$ cat config.mk
export PLATFORM = ihp-sg13g2
export DESIGN_NAME = mem_arbiter
export DESIGN_NICKNAME = d
export VERILOG_FILES = /design/src/rtl/mem_arbiter.sv
export SDC_FILE = /design/constraint.sdc
export NUM_CORES = 1
export LEC_CHECK = 0
export BUFFER_PORTS_ARGS = -buffer_cell sg13g2_buf_2
export CAP_MARGIN = 20
export CELL_PAD_IN_SITES_DETAIL_PLACEMENT = 0
export CELL_PAD_IN_SITES_GLOBAL_PLACEMENT = 1
export CORE_MARGIN = 20
export CORE_UTILIZATION = 21
export CTS_CLUSTER_SIZE = 8
export DETAILED_ROUTE_END_ITERATION = 16
export PLACE_DENSITY_LB_ADDON = 0.1
export SLEW_MARGIN = 20
export SYNTH_ARGS = -nofsm -noshare
export SYNTH_HDL_FRONTEND = slang
export SYNTH_SLANG_ARGS = --single-unit
export TNS_END_PERCENT = 50
$ cat constraint.sdc
create_clock -name CLK -period 1.5 [get_ports CLK]
set_clock_uncertainty 0.2 [all_clocks]
set_input_delay 0.15 -clock CLK [delete_from_list [all_inputs] [get_ports CLK]]
set_output_delay 0.15 -clock CLK [all_outputs]
set_load 0.01 [all_outputs]
$ cat src/rtl/mem_arbiter.sv
// Two-client (instruction fetch / data) arbiter onto one shared RAM port, with alternating
// tie-break fairness, per-access timeout abort and a sticky error flag.
// Optional stall counters (istall_cnt/dstall_cnt) are built when MEM_ARBITER_PERF_EN is defined.
module mem_arbiter #(
    parameter int WORD_W  = 32,
    parameter int TIMEOUT = 255
) (
    input  logic              CLK,
    input  logic              nRST,
    input  logic              iREN,
    input  logic [WORD_W-1:0] iaddr,
    input  logic              dREN,
    input  logic              dWEN,
    input  logic [WORD_W-1:0] daddr,
    input  logic [WORD_W-1:0] dstore,
    output logic              ihit,
    output logic [WORD_W-1:0] iload,
    output logic              dhit,
    output logic [WORD_W-1:0] dload,
    output logic              ramREN,
    output logic              ramWEN,
    output logic [WORD_W-1:0] ramaddr,
    output logic [WORD_W-1:0] ramstore,
    input  logic [WORD_W-1:0] ramload,
    input  logic              ram_ready,
    output logic              timeout_err,
    output logic [1:0]        fsm_state
`ifdef MEM_ARBITER_PERF_EN
    ,
    output logic [31:0]       istall_cnt,
    output logic [31:0]       dstall_cnt
`endif
);

    // Handshake: a client request (iREN, or dREN|dWEN) is held until its hit pulse; the RAM
    // completes an access in the first cycle ram_ready=1 while ramREN or ramWEN is driven.
    localparam int WAIT_W = (TIMEOUT < 2) ? 1 : $clog2(TIMEOUT + 1);

    typedef enum logic [1:0] {
        IDLE  = 2'd0,
        DSERV = 2'd1,
        ISERV = 2'd2
    } state_t;

    state_t              state_q, state_d;
    logic [WAIT_W-1:0]   wait_q, wait_d;
    logic                last_data_q, last_data_d;
    logic                err_q, err_d;

    logic                d_req;
    logic                ren_c, wen_c, ihit_c, dhit_c;
    logic [WORD_W-1:0]   addr_c, store_c, iload_c, dload_c;

    assign d_req = dREN | dWEN;

    always_comb begin
        state_d     = state_q;
        wait_d      = wait_q;
        last_data_d = last_data_q;
        err_d       = err_q;
        ren_c       = 1'b0;
        wen_c       = 1'b0;
        addr_c      = '0;
        store_c     = '0;
        ihit_c      = 1'b0;
        dhit_c      = 1'b0;
        iload_c     = '0;
        dload_c     = '0;
        case (state_q)
            IDLE: begin
                wait_d = '0;
                // On a tie, data wins unless data took the previous completion.
                if (d_req && (!iREN || !last_data_q)) begin
                    state_d = DSERV;
                end else if (iREN) begin
                    state_d = ISERV;
                end
            end
            DSERV: begin
                addr_c = daddr;
                if (dWEN) begin
                    wen_c   = 1'b1;
                    store_c = dstore;
                end else begin
                    ren_c = 1'b1;
                end
                if (!d_req) begin
                    state_d = IDLE;
                end else if (ram_ready) begin
                    dhit_c      = 1'b1;
                    dload_c     = dWEN ? '0 : ramload;
                    last_data_d = 1'b1;
                    state_d     = IDLE;
                end else if (wait_q == WAIT_W'(TIMEOUT - 1)) begin
                    err_d   = 1'b1;
                    state_d = IDLE;
                end else begin
                    wait_d = wait_q + WAIT_W'(1);
                end
            end
            ISERV: begin
                ren_c  = 1'b1;
                addr_c = iaddr;
                if (!iREN) begin
                    state_d = IDLE;
                end else if (ram_ready) begin
                    ihit_c      = 1'b1;
                    iload_c     = ramload;
                    last_data_d = 1'b0;
                    state_d     = IDLE;
                end else if (wait_q == WAIT_W'(TIMEOUT - 1)) begin
                    err_d   = 1'b1;
                    state_d = IDLE;
                end else begin
                    wait_d = wait_q + WAIT_W'(1);
                end
            end
            default: state_d = IDLE;
        endcase
    end

    always_ff @(posedge CLK) begin
        if (!nRST) begin
            state_q     <= IDLE;
            wait_q      <= '0;
            last_data_q <= 1'b0;
            err_q       <= 1'b0;
        end else begin
            state_q     <= state_d;
            wait_q      <= wait_d;
            last_data_q <= last_data_d;
            err_q       <= err_d;
        end
    end

    // All outputs are forced low for as long as reset is asserted, not just after the edge.
    always_comb begin
        ramREN      = nRST & ren_c;
        ramWEN      = nRST & wen_c;
        ramaddr     = nRST ? addr_c  : '0;
        ramstore    = nRST ? store_c : '0;
        ihit        = nRST & ihit_c;
        dhit        = nRST & dhit_c;
        iload       = nRST ? iload_c : '0;
        dload       = nRST ? dload_c : '0;
        timeout_err = nRST & err_q;
        fsm_state   = nRST ? 2'(state_q) : 2'b00;
    end

`ifdef MEM_ARBITER_PERF_EN
    logic [31:0] istall_q, dstall_q;

    always_ff @(posedge CLK) begin
        if (!nRST) begin
            istall_q <= '0;
            dstall_q <= '0;
        end else begin
            if (iREN && !ihit_c && (istall_q != '1)) istall_q <= istall_q + 32'd1;
            if (d_req && !dhit_c && (dstall_q != '1)) dstall_q <= dstall_q + 32'd1;
        end
    end

    assign istall_cnt = nRST ? istall_q : '0;
    assign dstall_cnt = nRST ? dstall_q : '0;
`endif

endmodule

$ cat ihp-sg13g2_excerpts/config.mk
# Some lines of ihp-sg13g2/config.mk
# The design's config.mk overrides what is set with ?=.
export DONT_USE_CELLS += \
sg13g2_lgcp_1 \
sg13g2_sighold \
sg13g2_slgcp_1 \
sg13g2_dfrbp_2
export IO_PLACER_V ?= Metal2
export IO_PLACER_H ?= Metal3
export CORE_MARGIN ?= 17.5
export PLACE_DENSITY ?= 0.65
export MIN_ROUTING_LAYER    ?= Metal2
export MAX_ROUTING_LAYER    ?= Metal5
$ cat ihp-sg13g2_excerpts/tech.lef
# Some lines of ihp-sg13g2/lef/sg13g2_tech.lef
LAYER Metal1
  TYPE ROUTING ;
  DIRECTION HORIZONTAL ;
  PITCH 0.42 ;
  WIDTH 0.16 ;
END Metal1
LAYER Metal2
  TYPE ROUTING ;
  DIRECTION VERTICAL ;
  PITCH 0.48 ;
  WIDTH 0.20 ;
END Metal2
LAYER Metal3
  TYPE ROUTING ;
  DIRECTION HORIZONTAL ;
  PITCH 0.42 ;
  WIDTH 0.20 ;
END Metal3
LAYER Metal4
  TYPE ROUTING ;
  DIRECTION VERTICAL ;
  PITCH 0.48 ;
  WIDTH 0.20 ;
END Metal4
LAYER Metal5
  TYPE ROUTING ;
  DIRECTION HORIZONTAL ;
  PITCH 0.42 ;
  WIDTH 0.20 ;
END Metal5
# Some lines of ihp-sg13g2/lef/sg13g2_stdcell.lef
SITE CoreSite
  CLASS CORE ;
  SIZE 0.48 BY 3.78 ;
END CoreSite
$ cat ihp-sg13g2_excerpts/setRC.tcl
# Some lines of ihp-sg13g2/setRC.tcl
# kohm/um and pF/um, for estimates until the routed wires are extracted.
set_layer_rc -layer Metal2 -resistance 2.53519E-03 -capacitance 1.69121E-04
set_layer_rc -layer Metal3 -resistance 1.54329E-03 -capacitance 1.82832E-04
set_layer_rc -layer Metal4 -resistance 6.31424E-04 -capacitance 1.66454E-04
set_layer_rc -layer Metal5 -resistance 6.84051E-04 -capacitance 8.57431E-05
set_wire_rc -signal -resistance 2.07259E-03 -capacitance 1.73072E-04
set_wire_rc -clock -resistance 2.48603E-03 -capacitance 1.44812E-04
$ cat ihp-sg13g2_excerpts/cells.lib
/* Excerpt of the cell library that the flow read, with its values unchanged. It holds, for a
   selection of cell families, the type with the most instances after synthesis of run 1. Some cells
   of the worst setup path after synthesis of run 1 are included. Delay tables are given for some
   arcs of that path, cut to the rows and columns near its slews and loads. Further tables are
   examples, with their first few index points only. Other cells, attributes and tables are omitted.
   */
/* ihp-sg13g2/lib/sg13g2_stdcell_typ_1p20V_25C.lib */
library (sg13g2_stdcell_typ_1p20V_25C) {
  delay_model : table_lookup;
  capacitive_load_unit (1,pf);
  leakage_power_unit : "1pW";
  time_unit : "1ns";
  voltage_unit : "1V";
  nom_temperature : 25;
  nom_voltage : 1.2;
  operating_conditions (sg13g2_stdcell_typ_1p20V_25C) {
    process : 1;
    temperature : 25;
    voltage : 1.2;
  }
  power_lut_template (POWER_7x7ds1) {
    variable_1 : input_transition_time;
    variable_2 : total_output_net_capacitance;
  }
  lu_table_template (TIMING_DELAY_7x7ds1) {
    variable_1 : input_net_transition;
    variable_2 : total_output_net_capacitance;
  }
  cell (sg13g2_a22oi_1) {
    area : 10.8486;
    cell_leakage_power : 138.865;
    pin (Y) {
      direction : "output";
      function : "!((A1*A2)+(B1*B2))";
    }
    pin (A1) {
      direction : "input";
      capacitance : 0.00310361;
    }
    pin (A2) {
      direction : "input";
      capacitance : 0.00309569;
    }
    pin (B1) {
      direction : "input";
      capacitance : 0.00303787;
    }
    pin (B2) {
      direction : "input";
      capacitance : 0.00301539;
    }
  }
  cell (sg13g2_and2_1) {
    area : 9.072;
    cell_leakage_power : 137.61;
    pin (X) {
      direction : "output";
      function : "(A*B)";
      internal_power () {
        related_pin : "B";
        rise_power (POWER_7x7ds1) {
          index_1 ("0.0186, 0.0966");
          index_2 ("0.001, 0.0234, 0.039");
          values ( \
            "0.00794628, 0.00835555, 0.00835794", \
            "0.00769558, 0.00806195, 0.00815991" \
          );
        }
      }
    }
    pin (A) {
      direction : "input";
      capacitance : 0.00254256;
    }
    pin (B) {
      direction : "input";
      capacitance : 0.00253612;
    }
  }
  cell (sg13g2_and4_1) {
    area : 14.5152;
    pin (X) {
      direction : "output";
      function : "(A*B*C*D)";
      timing () {
        related_pin : "D";
        timing_sense : positive_unate;
        timing_type : combinational;
        cell_rise (TIMING_DELAY_7x7ds1) {
          index_1 ("0.0186, 0.0966, 0.174");
          index_2 ("0.001, 0.0234");
          values ( \
            "0.139669, 0.222515", \
            "0.167619, 0.250848", \
            "0.188147, 0.272422" \
          );
        }
      }
    }
    pin (A) {
      direction : "input";
      capacitance : 0.00236977;
    }
    pin (B) {
      direction : "input";
      capacitance : 0.00249579;
    }
    pin (C) {
      direction : "input";
      capacitance : 0.00249119;
    }
    pin (D) {
      direction : "input";
      capacitance : 0.00249915;
    }
  }
  cell (sg13g2_buf_1) {
    area : 7.2576;
    cell_leakage_power : 110.317;
    pin (X) {
      direction : "output";
      function : "A";
    }
    pin (A) {
      direction : "input";
      capacitance : 0.00226339;
    }
  }
  cell (sg13g2_buf_2) {
    area : 9.072;
    pin (X) {
      direction : "output";
      function : "A";
      timing () {
        related_pin : "A";
        timing_sense : positive_unate;
        timing_type : combinational;
        cell_rise (TIMING_DELAY_7x7ds1) {
          index_1 ("0.0186, 0.0966");
          index_2 ("0.001, 0.0468, 0.078");
          values ( \
            "0.0560683, 0.126202, 0.169967", \
            "0.0935084, 0.164723, 0.20844" \
          );
        }
      }
    }
    pin (A) {
      direction : "input";
      capacitance : 0.00261926;
    }
  }
  cell (sg13g2_dfrbpq_1) {
    area : 48.9888;
    cell_leakage_power : 510.516;
    pin (Q) {
      direction : "output";
      function : "IQ";
      timing () {
        related_pin : "CLK";
        timing_sense : non_unate;
        timing_type : rising_edge;
        cell_rise (TIMING_DELAY_7x7ds1) {
          index_1 ("0.0186, 0.0966");
          index_2 ("0.001, 0.0234");
          values ( \
            "0.156312, 0.221556", \
            "0.193883, 0.259702" \
          );
        }
      }
    }
    pin (CLK) {
      direction : "input";
      capacitance : 0.00276968;
    }
    pin (D) {
      direction : "input";
      capacitance : 0.00141962;
    }
    pin (RESET_B) {
      direction : "input";
      capacitance : 0.00508666;
    }
    ff (IQ,IQN) {
      clear : "RESET_B'";
      clocked_on : "CLK";
      next_state : "D";
    }
  }
  cell (sg13g2_nor2_1) {
    area : 7.2576;
    cell_leakage_power : 82.9235;
    pin (Y) {
      direction : "output";
      function : "!(A+B)";
    }
    pin (A) {
      direction : "input";
      capacitance : 0.00304068;
    }
    pin (B) {
      direction : "input";
      capacitance : 0.00291906;
    }
  }
  cell (sg13g2_nor2b_1) {
    area : 9.072;
    pin (Y) {
      direction : "output";
      function : "!(A+!B_N)";
      timing () {
        related_pin : "B_N";
        timing_sense : positive_unate;
        timing_type : combinational;
        cell_rise (TIMING_DELAY_7x7ds1) {
          index_1 ("0.0186, 0.0966, 0.174");
          index_2 ("0.001, 0.0234, 0.039");
          values ( \
            "0.0718906, 0.203199, 0.292994", \
            "0.105429, 0.236985, 0.327056", \
            "0.126989, 0.258726, 0.348764" \
          );
        }
      }
    }
    pin (A) {
      direction : "input";
      capacitance : 0.00292348;
    }
    pin (B_N) {
      direction : "input";
      capacitance : 0.00226593;
    }
  }
  cell (sg13g2_nor2b_2) {
    area : 12.7008;
    pin (Y) {
      direction : "output";
      function : "!(A+!B_N)";
      timing () {
        related_pin : "B_N";
        timing_sense : positive_unate;
        timing_type : combinational;
        cell_rise (TIMING_DELAY_7x7ds1) {
          index_1 ("0.0186, 0.0966");
          index_2 ("0.001, 0.0468");
          values ( \
            "0.0785573, 0.213982", \
            "0.116584, 0.252127" \
          );
        }
      }
    }
    pin (A) {
      direction : "input";
      capacitance : 0.00567165;
    }
    pin (B_N) {
      direction : "input";
      capacitance : 0.00268047;
    }
  }
}
**Cells and area after synthesis of run 1, for the excerpt's cell types**

Cells by type:

| cell type | count | area of all instances (µm²) |
|---|---|---|
| and2_1 | 101 | 916.3 |
| nor2_1 | 43 | 312.1 |
| a22oi_1 | 38 | 412.2 |
| buf_1 | 22 | 159.7 |
| dfrbpq_1 | 12 | 587.9 |
| and4_1 | 4 | 58.1 |
| buf_2 | 2 | 18.1 |
| nor2b_1 | 2 | 18.1 |
| nor2b_2 | 1 | 12.7 |
| other types (19) | 72 | 713.1 |
| all cells | 297 | 3,208.2 |

**Worst setup path after synthesis of run 1, arc by arc**

Ideal clock, no wire load.

- Path type: register to output
- Launch clock arrival: 0.0000 ns

Arcs:

| cell type | arc | edge in and out | input slew (ns) | fanout | output load (pF) | cell delay (ns) | output arrival (ns) |
|---|---|---|---|---|---|---|---|
| dfrbpq_1 | CLK to Q | rise to rise | 0.0000 | 5 | 0.0159 | 0.1908 | 0.1908 |
| nor2b_1 | B_N to Y | rise to rise | 0.0745 | 1 | 0.0027 | 0.1057 | 0.2965 |
| buf_2 | A to X | rise to rise | 0.0496 | 6 | 0.0157 | 0.0936 | 0.3901 |
| and4_1 | D to X | rise to rise | 0.0446 | 2 | 0.0127 | 0.1924 | 0.5826 |
| nor2b_2 | B_N to Y | rise to rise | 0.0767 | 5 | 0.0313 | 0.1966 | 0.7791 |
| buf_8 | A to X | rise to rise | 0.1451 | 10 | 0.0259 | 0.1192 | 0.8983 |
| and2_1 | B to X | rise to rise | 0.0322 | 1 | 0.0100 | 0.1040 | 1.0022 |

- Data arrival time: 1.0022 ns
- Data required time: 1.1500 ns
- Path slack: 0.1478 ns

==> results.tsv, run 1 <==
metric	value	unit
vertical die dimension	164	um
IR Drop Worst-Case VDD	4.97	mV
part of the total power dissipated in combinational logic	41.9	%
data required time of the critical path	1.15	ns
length of the first detailed-routing pass in iterations	4	
wire length of the first global-routing pass	22900	um
Pwr Density	164	nW/um^2
number of flip-flops and latches in the synthesized netlist	12	
Starting DRT DRC Count	111	
endpoints failing setup	0	
Final period util	97.6	%
combined area of all synthesized cells	3210	sq um
Worst setup EP type	output port	
Placer Congestion	0.609	
unrepaired setup endpoints after global routing	yes	
type of the worst setup path	register to output port	
maximum clock frequency	683	MHz
Final Max Tran Viols	0	
effective utilization at floorplan	22.2	%
Critical R2R Launch	state_q[1]	
pin count of the biggest net entering global routing	9	
Clk Tree Root Cell	buf_4	
post-route ant nets	0	
initial antenna violation count	0	
gr ovfl total	0	
highest net fanout along the worst path	8	
post-synthesis to final-layout area growth	92.4	%
most common cell after layout, fill and taps aside	buf_2	
WL Metal2	8550	um
worst min-delay path category	input port to register	
leading cell types in the layout, fill and taps excluded	buf_2 (278), and2_1 (101), nor2_1 (42), a22oi_1 (38), buf_1 (21)	
sequential power share	43.7	%
Worst-Margin Slew	0.233	ns
count of yosys warnings during synthesis	1	
Post-CTS Hold Buffers	0	
number of buffers created by CTS	3	
post-route worst setup slack	0.0363	ns
Metal4 routed WL	305	um
DRC violation count after routing	0	
placed wire-length estimate after detailed placement	15200	um
std cell rows	31	
fraction of final layout cells sized beyond drive strength 1	51.2	%
Switching Share	27.0	%
hold slack	0.0360	ns
clock tree from TritonCTS	done	
Slew HR	90.7	%
Leakage	563	nW
via total after detailed routing	3072	
ports placed on the boundary	269	
overall die width	164	um
# Taps	0	
area of the multi-input gates	2340	sq um
H-Tree Depth	1	
antenna fix cells	0	
Maximum Capacitance Violations	0	
minimum clock period	1.46	ns
internal cell power	0.739	mW
Post-layout nets	739	
Port Buf Inserts	268	
nature of the critical path startpoint	register	
pins over their fanout limit	0	
Metal3 wirelength from detailed routing	8200	um
routed length per instance	28.3	um
Place WS	0.0540	ns
critical path arrival	1.11	ns
total detailed-routing wirelength	17100	um
aggregate global-route resource usage	7.84	%
run status	complete, no violations	
ratio of routed vias to standard cells	5.09	
clock slew at the register clock pins of the worst setup and hold paths	0.05	ns
Sw Pwr	0.274	mW
maximum clock insertion buffer count	2	
Synth Area per Inst	10.8	sq um
Reg area	590	sq um
critical path launch point	state_q[0]	
CORE AREA	14500	sq um
Final Total Pwr	1.01	mW
Final Hold Violating Endpoints	0	
Distinct cells, synth	28	
Mapped Cells	297	
Die Area	26800	sq um
sequential-to-total area share from yosys stat	18.3	%
Filler Cell Count	941	
clock network latency to the later pin of the worst-skew pair	0.17	ns
Min-Delay Startpoint	iREN	
via count of the first global-routing pass	2967	
total clock sinks	12	
part of the total power dissipated in the clock network	14.4	%
state kept, by name, summed over array words and instances (netlist names):
name	cells
state_q	2
err_q	1
wait_q	8
last_data_q	1
cells in the mapped netlist:
master	count	share of area, %
or2_1	1	0.28
dfrbpq_1	12	18
buf_8	3	2.2
nand3_1	6	1.7
nand3b_1	3	1.2
buf_2	2	0.57
tiehi	1	0.23
nor2b_2	1	0.40
nand2_1	10	2.3
inv_1	8	1.4
nor4_1	1	0.34
nor2_1	43	9.7
nor2b_1	2	0.57
a22oi_1	38	13
or3_1	1	0.40
nand4_1	8	2.7
and3_1	1	0.40
and2_1	101	29
a221oi_1	3	1.4
xor2_1	1	0.45
nand2b_1	3	0.85
nor3_1	3	0.85
a21o_1	1	0.40
buf_1	22	5.0
or4_1	1	0.45
a21oi_1	8	2.3
and4_1	4	1.8
o21ai_1	9	2.5
routing by layer:
layer / global-route usage (%) / share of wire, % / vias up
Metal5: 0 / 0 / -
Metal4: 0 / 1.8 / 0
Metal3: 12.7 / 48 / 49
Metal2: 19.4 / 50 / 1407
Metal1: - / - / 1616
per-stage QoR:
| stage | util [%] | instance area [sq um] | TNS (ns) | instances |
|---|---|---|---|---|
| after floorplan | - | 3290 | 0 | 308 |
| after detailed placement | 40.4 | 5840 | 0 | 594 |
| final | 42.7 | 6170 | 0 | 603 |
| after global routing | 42.7 | 6170 | -1.41 | 603 |
| after global placement | 40.4 | 5840 | 0 | 594 |
| after CTS | 41.4 | 5990 | 0 | 600 |
what timing repair did:
item	CTS	global route
endpoints found under the setup margin	112	119
pin swaps	2	6
gates resized for setup	19	30
endpoints found under the hold margin	0	0
setup buffers	3	3
cloned	0	0
final timing paths:
kind / end / slack (ns) / cells past startpoint
worst min register to register: last_data_q / 0.12 / 2
worst max register to register: wait_q[1] / 0.11 / 7
worst min-delay path: state_q[1] / 0.04 / 3
worst max-delay path: dload[15] / 0.04 / 7
critical path: stages (launching register included):
cell      delay [ns]
dfrbpq_1        0.19
nor2b_2         0.11
and4_1          0.17
nor2b_2         0.12
buf_8           0.10
buf_8           0.08
and2_1          0.08
buf_2           0.09
layout make-up:
| type | instances | share of cell area, % |
|---|---|---|
| Clock buffer | 3 | 0.705 |
| Tie cell | 12 | 1.41 |
| Sequential cell | 12 | 9.55 |
| Multi-Input combinational cell | 249 | 37.8 |
| Timing Repair Buffer | 319 | 49.8 |
| Inverter | 8 | 0.735 |
cell families (layout without fill, tap and decap cells):
logic type	after synthesis	after routing	share of synthesized area (%)
DFF	12	12	18.3
xor gates and xnor gates	1	1	0.452
other	1	12	0.226
and+or+nand+nor	189	189	52.5
AOI/OAI and AO/OA	59	59	19.4
buffers and inverters	35	330	9.11
power by group through the flow:
stage,logic (mW),clock network [mW],registers (mW)
2_1_floorplan,0.163,0,0.449
3_3_place_gp,0.390,0,0.448
3_5_place_dp,0.392,0,0.448
4_1_cts,0.402,0.152,0.442
5_1_grt,0.457,0.162,0.442
6_report,0.425,0.146,0.443
(Power assumes the default switching activity.)
==> run 2: changes to the inputs <==
- ABC_AREA: unset -> 1
- CORE_UTILIZATION: 21 -> 20
==> run 2 against run 1 <==
First-iteration DRC count shrank 8.1%. Synthesized cell count is 14% higher. Cell area up 1.1%. Sequential cell count unchanged. Register-to-register slack better by 0.04 ns. Global-route usage down 0.44 points. Via count fell by 0.65%. Cell count up 7.3%. Critical path depth is 2 higher. Sequential power is 4% higher. Power grew 8.7%. Synthesized area decreased by 0.79%. Largest cell class unchanged. Highest routed layer unchanged.
==> results.tsv, run 2 <==
metric	value	unit	change
run status	complete, no violations		unchanged
area share of xor/xnor cells in the synthesized design	0.456	%	was 0.452%
Metal4 routed WL	339	um	was 305 um
Mapped Cells	338		was 297
total clock sinks	12		unchanged
clock network latency to the later pin of the worst-skew pair	0.18	ns	was 0.17 ns
fraction of final layout cells sized beyond drive strength 1	51.9	%	was 51.2%
number of flip-flops and latches in the synthesized netlist	12		unchanged
FF-to-FF End	wait_q[1]		unchanged
total detailed-routing wirelength	16100	um	was 17,100 um
unrepaired setup endpoints after global routing	yes		unchanged
leading cell types in the layout, fill and taps excluded	buf_2 (277), nor2_1 (89), inv_1 (44), nor2b_1 (33)		was buf_2 (278), and2_1 (101), nor2_1 (42), a22oi_1 (38), buf_1 (21)
antenna fix cells	0		unchanged
WL Metal2	7710	um	was 8550 um
largest registers in the final layout	wait_q (8), state_q (2)		unchanged
Core Util, Final	41.1	%	was 42.7%
most common cell in the synthesized netlist	nor2_1		was and2_1
clock tree from TritonCTS	done		unchanged
most frequently used flop master after synthesis	dfrbpq_1		unchanged
Final period util	95.3	%	was 97.6%
Placer Congestion	0.635		was 0.609
final cell area excluding filler cells	6250	sq um	was 6170 sq um
Starting DRT DRC Count	102		was 111
Final Hold Violating Endpoints	0		unchanged
Maximum Capacitance Violations	0		unchanged
maximum clock frequency	700	MHz	was 683 MHz
Sw Pwr	0.327	mW	was 0.274 mW
overall die width	166	um	was 164 um
combined area of all synthesized cells	3180	sq um	was 3210 sq um
via count of the first global-routing pass	3034		was 2,967
fin cells	647		was 603
Critical R2R Launch	state_q[0]		was state_q[1]
H-Tree Depth	1		unchanged
maximum clock insertion buffer count	2		unchanged
IR Drop Worst-Case VDD	4.97	mV	about the same
synth top area cells	nor2_1 (25%), dfrbpq_1 (18%), a22oi_1 (11%), nor2b_1 (9.4%), inv_1 (8.0%)		was and2_1 (29%), dfrbpq_1 (18%), a22oi_1 (13%), nor2_1 (9.7%), buf_1 (5.0%)
Worst-Margin Slew	0.204	ns	was 0.233 ns
post-route setup TNS	0	ns	unchanged
post-place instance area	5810	sq um	was 5840 sq um
post-synthesis to final-layout area growth	96.1	%	was 92.4%
register name with the most flops	wait_q		unchanged
wire length of the first global-routing pass	22800	um	was 22,900 um
via total after detailed routing	3052		was 3,072
Worst setup EP type	output port		unchanged
internal cell power	0.774	mW	was 0.739 mW
DRC violation count after routing	0		unchanged
hold path endpoint	err_q		was state_q[1]
sequential power share	41.8	%	was 43.7%
max reg flops	8		unchanged
Switching Share	29.7	%	was 27.0%
type of the worst setup path	register to output port		unchanged
part of the total power dissipated in combinational logic	44.4	%	was 41.9%
CORE AREA	15200	sq um	was 14,500 sq um
share of synthesized area spent on multiplexers	0	%	unchanged
routed length per instance	24.9	um	was 28.3 um
complex-gate fraction of the synthesized area	15.9	%	was 19.4%
reg2reg path depth	10		was 7
Leakage	597	nW	was 563 nW
pins over their fanout limit	0		unchanged
slack of the worst reg-to-reg path	0.15	ns	was 0.11 ns
Die Area	27600	sq um	was 26,800 sq um
Placed Cells incl. Taps	634		was 594
Metal3 wirelength from detailed routing	8040	um	was 8200 um
Hold Path Stages	4		was 3
# Taps	0		unchanged
placed wire-length estimate after detailed placement	14400	um	was 15,200 um
minimum clock period	1.43	ns	was 1.46 ns
initial antenna violation count	0		unchanged
leading area contributor after synthesis	nor2_1		was and2_1
Clk Tree Root Cell	buf_4		unchanged
Min-Delay Startpoint	ram_ready		was iREN
count of yosys warnings during synthesis	1		unchanged
Port Buf Inserts	268		unchanged
Distinct cells, synth	22		was 28
std cell rows	32		was 31
worst min-delay path category	input port to register		unchanged
clock slew at the register clock pins of the worst setup and hold paths	0.05	ns	about the same
chain of cells forming the critical path	inv_2 > nor2_2 > nand2_2 > nor2_2 > nand2_2 > buf_8 > buf_2 > nor2_1 > buf_2		was nor2b_2 > and4_1 > nor2b_2 > buf_8 > buf_8 > and2_1 > buf_2
nature of the critical path startpoint	register		unchanged
slowest CP cell	dfrbpq_2		was dfrbpq_1
number of buffers created by CTS	3		unchanged
post-synth top area share	25.3	%	was 28.6%
highest net fanout along the worst path	8		unchanged
most common cell after layout, fill and taps aside	buf_2		unchanged
data required time of the critical path	1.15	ns	about the same
endpoints failing setup	0		unchanged
aggregate global-route resource usage	7.40	%	was 7.84%
gr ovfl total	0		unchanged
Synth Area per Inst	9.42	sq um	was 10.8 sq um
delay contributed by the slowest stage of the critical path	0.20	ns	was 0.19 ns
simple-gate area share of the yosys netlist	51.0	%	was 52.5%
Slew HR	91.9	%	was 90.7%
sequential-to-total area share from yosys stat	18.5	%	was 18.3%
ports placed on the boundary	269		unchanged
effective utilization at floorplan	20.9	%	was 22.2%
post-route ant nets	0		unchanged
length of the first detailed-routing pass in iterations	4		unchanged
Post-layout nets	783		was 739
critical path arrival	1.08	ns	was 1.11 ns
vertical die dimension	166	um	was 164 um
Pwr Density	176	nW/um^2	was 164 nW/um^2
Final Max Tran Viols	0		unchanged
ratio of routed vias to standard cells	4.72		was 5.09
combinational family with the most area after synthesis	simple AND/OR/NAND/NOR gates		unchanged
pin count of the biggest net entering global routing	9		unchanged
Final Total Pwr	1.10	mW	was 1.01 mW
part of the total power dissipated in the clock network	13.8	%	was 14.4%
most numerous cell types in the synthesized netlist	nor2_1 (111), inv_1 (47), nand2_1 (35)		was and2_1 (101), nor2_1 (43), a22oi_1 (38)
run 2: cell count changes after synthesis, moves of 9 or more:
cell / delta
buf_1: -9
nor2b_1: +31
inv_1: +39
nor2_1: +68
and2_1: -98
nand2_1: +25
run 2: how the worst max path moves through the flow:
stage | endpoint | startpoint | depth (start not counted)
after floorplan | dload[10] | state_q[0] | 7
after global placement | dload[27] | state_q[0] | 8
after detailed placement | dload[29] | state_q[0] | 8
after CTS | dload[16] | state_q[0] | 8
after global routing | dload[20] | state_q[0] | 9
final | dload[13] | state_q[0] | 9
run 2: kinds of logic (layout without fill, tap and decap cells):
family / after synthesis / count (layout)
compound gates: 49 / 49
simple gates: 206 / 206
other cells: 1 / 12
xor+xnor: 1 / 1
flops: 12 / 12
buf+inv: 69 / 367
run 2: repair_timing:
item | in CTS | in global routing
setup endpoints to repair | 104 | 95
endpoints found under the hold margin | 2 | 0
setup buffers | 5 | 3
gates resized for setup | 22 | 45
pin swaps | 1 | 6
hold buffers | 2 | 0
run 2: final cells by class:
type	count	area, sq um
Sequential cell	12	591
Timing Repair Buffer	315	3000
Clock buffer	3	43.5
Fill cell	1035	8970
Multi-Input combinational cell	256	2240
Inverter	49	283
Tie cell	12	87.1
run 2: worst max-delay path, delay by kind of cell, from the launching register on:
kind | cells | cell delay (ns)
and+or+nand+nor | 5 | 0.38
buffers and inverters | 4 | 0.32
DFF | 1 | 0.20
run 2: metrics by stage:
stage | hold slack, ns | setup WS, ns
4_1_cts | 0.00250 | 0.0126
3_5_place_dp | 0.0792 | 0.0511
6_report | 0.00211 | 0.0705
3_3_place_gp | 0.0774 | 0.128
5_1_grt | 0.0112 | -0.0195
2_1_floorplan | 0.0617 | 0.254
run 2: power by group through the flow:
stage	logic (mW)	clock network (mW)	registers [mW]
2_1_floorplan	0.212	0	0.465
3_3_place_gp	0.447	0	0.468
3_5_place_dp	0.451	0	0.468
4_1_cts	0.469	0.158	0.460
5_1_grt	0.536	0.169	0.461
6_report	0.489	0.152	0.461
run 2: layer usage:
layer	track usage, %	up-vias	share of wire (%)
Metal5	0	-	0
Metal4	0	0	2.1
Metal3	13.1	51	50
Metal2	16.9	1340	48
Metal1	-	1661	-
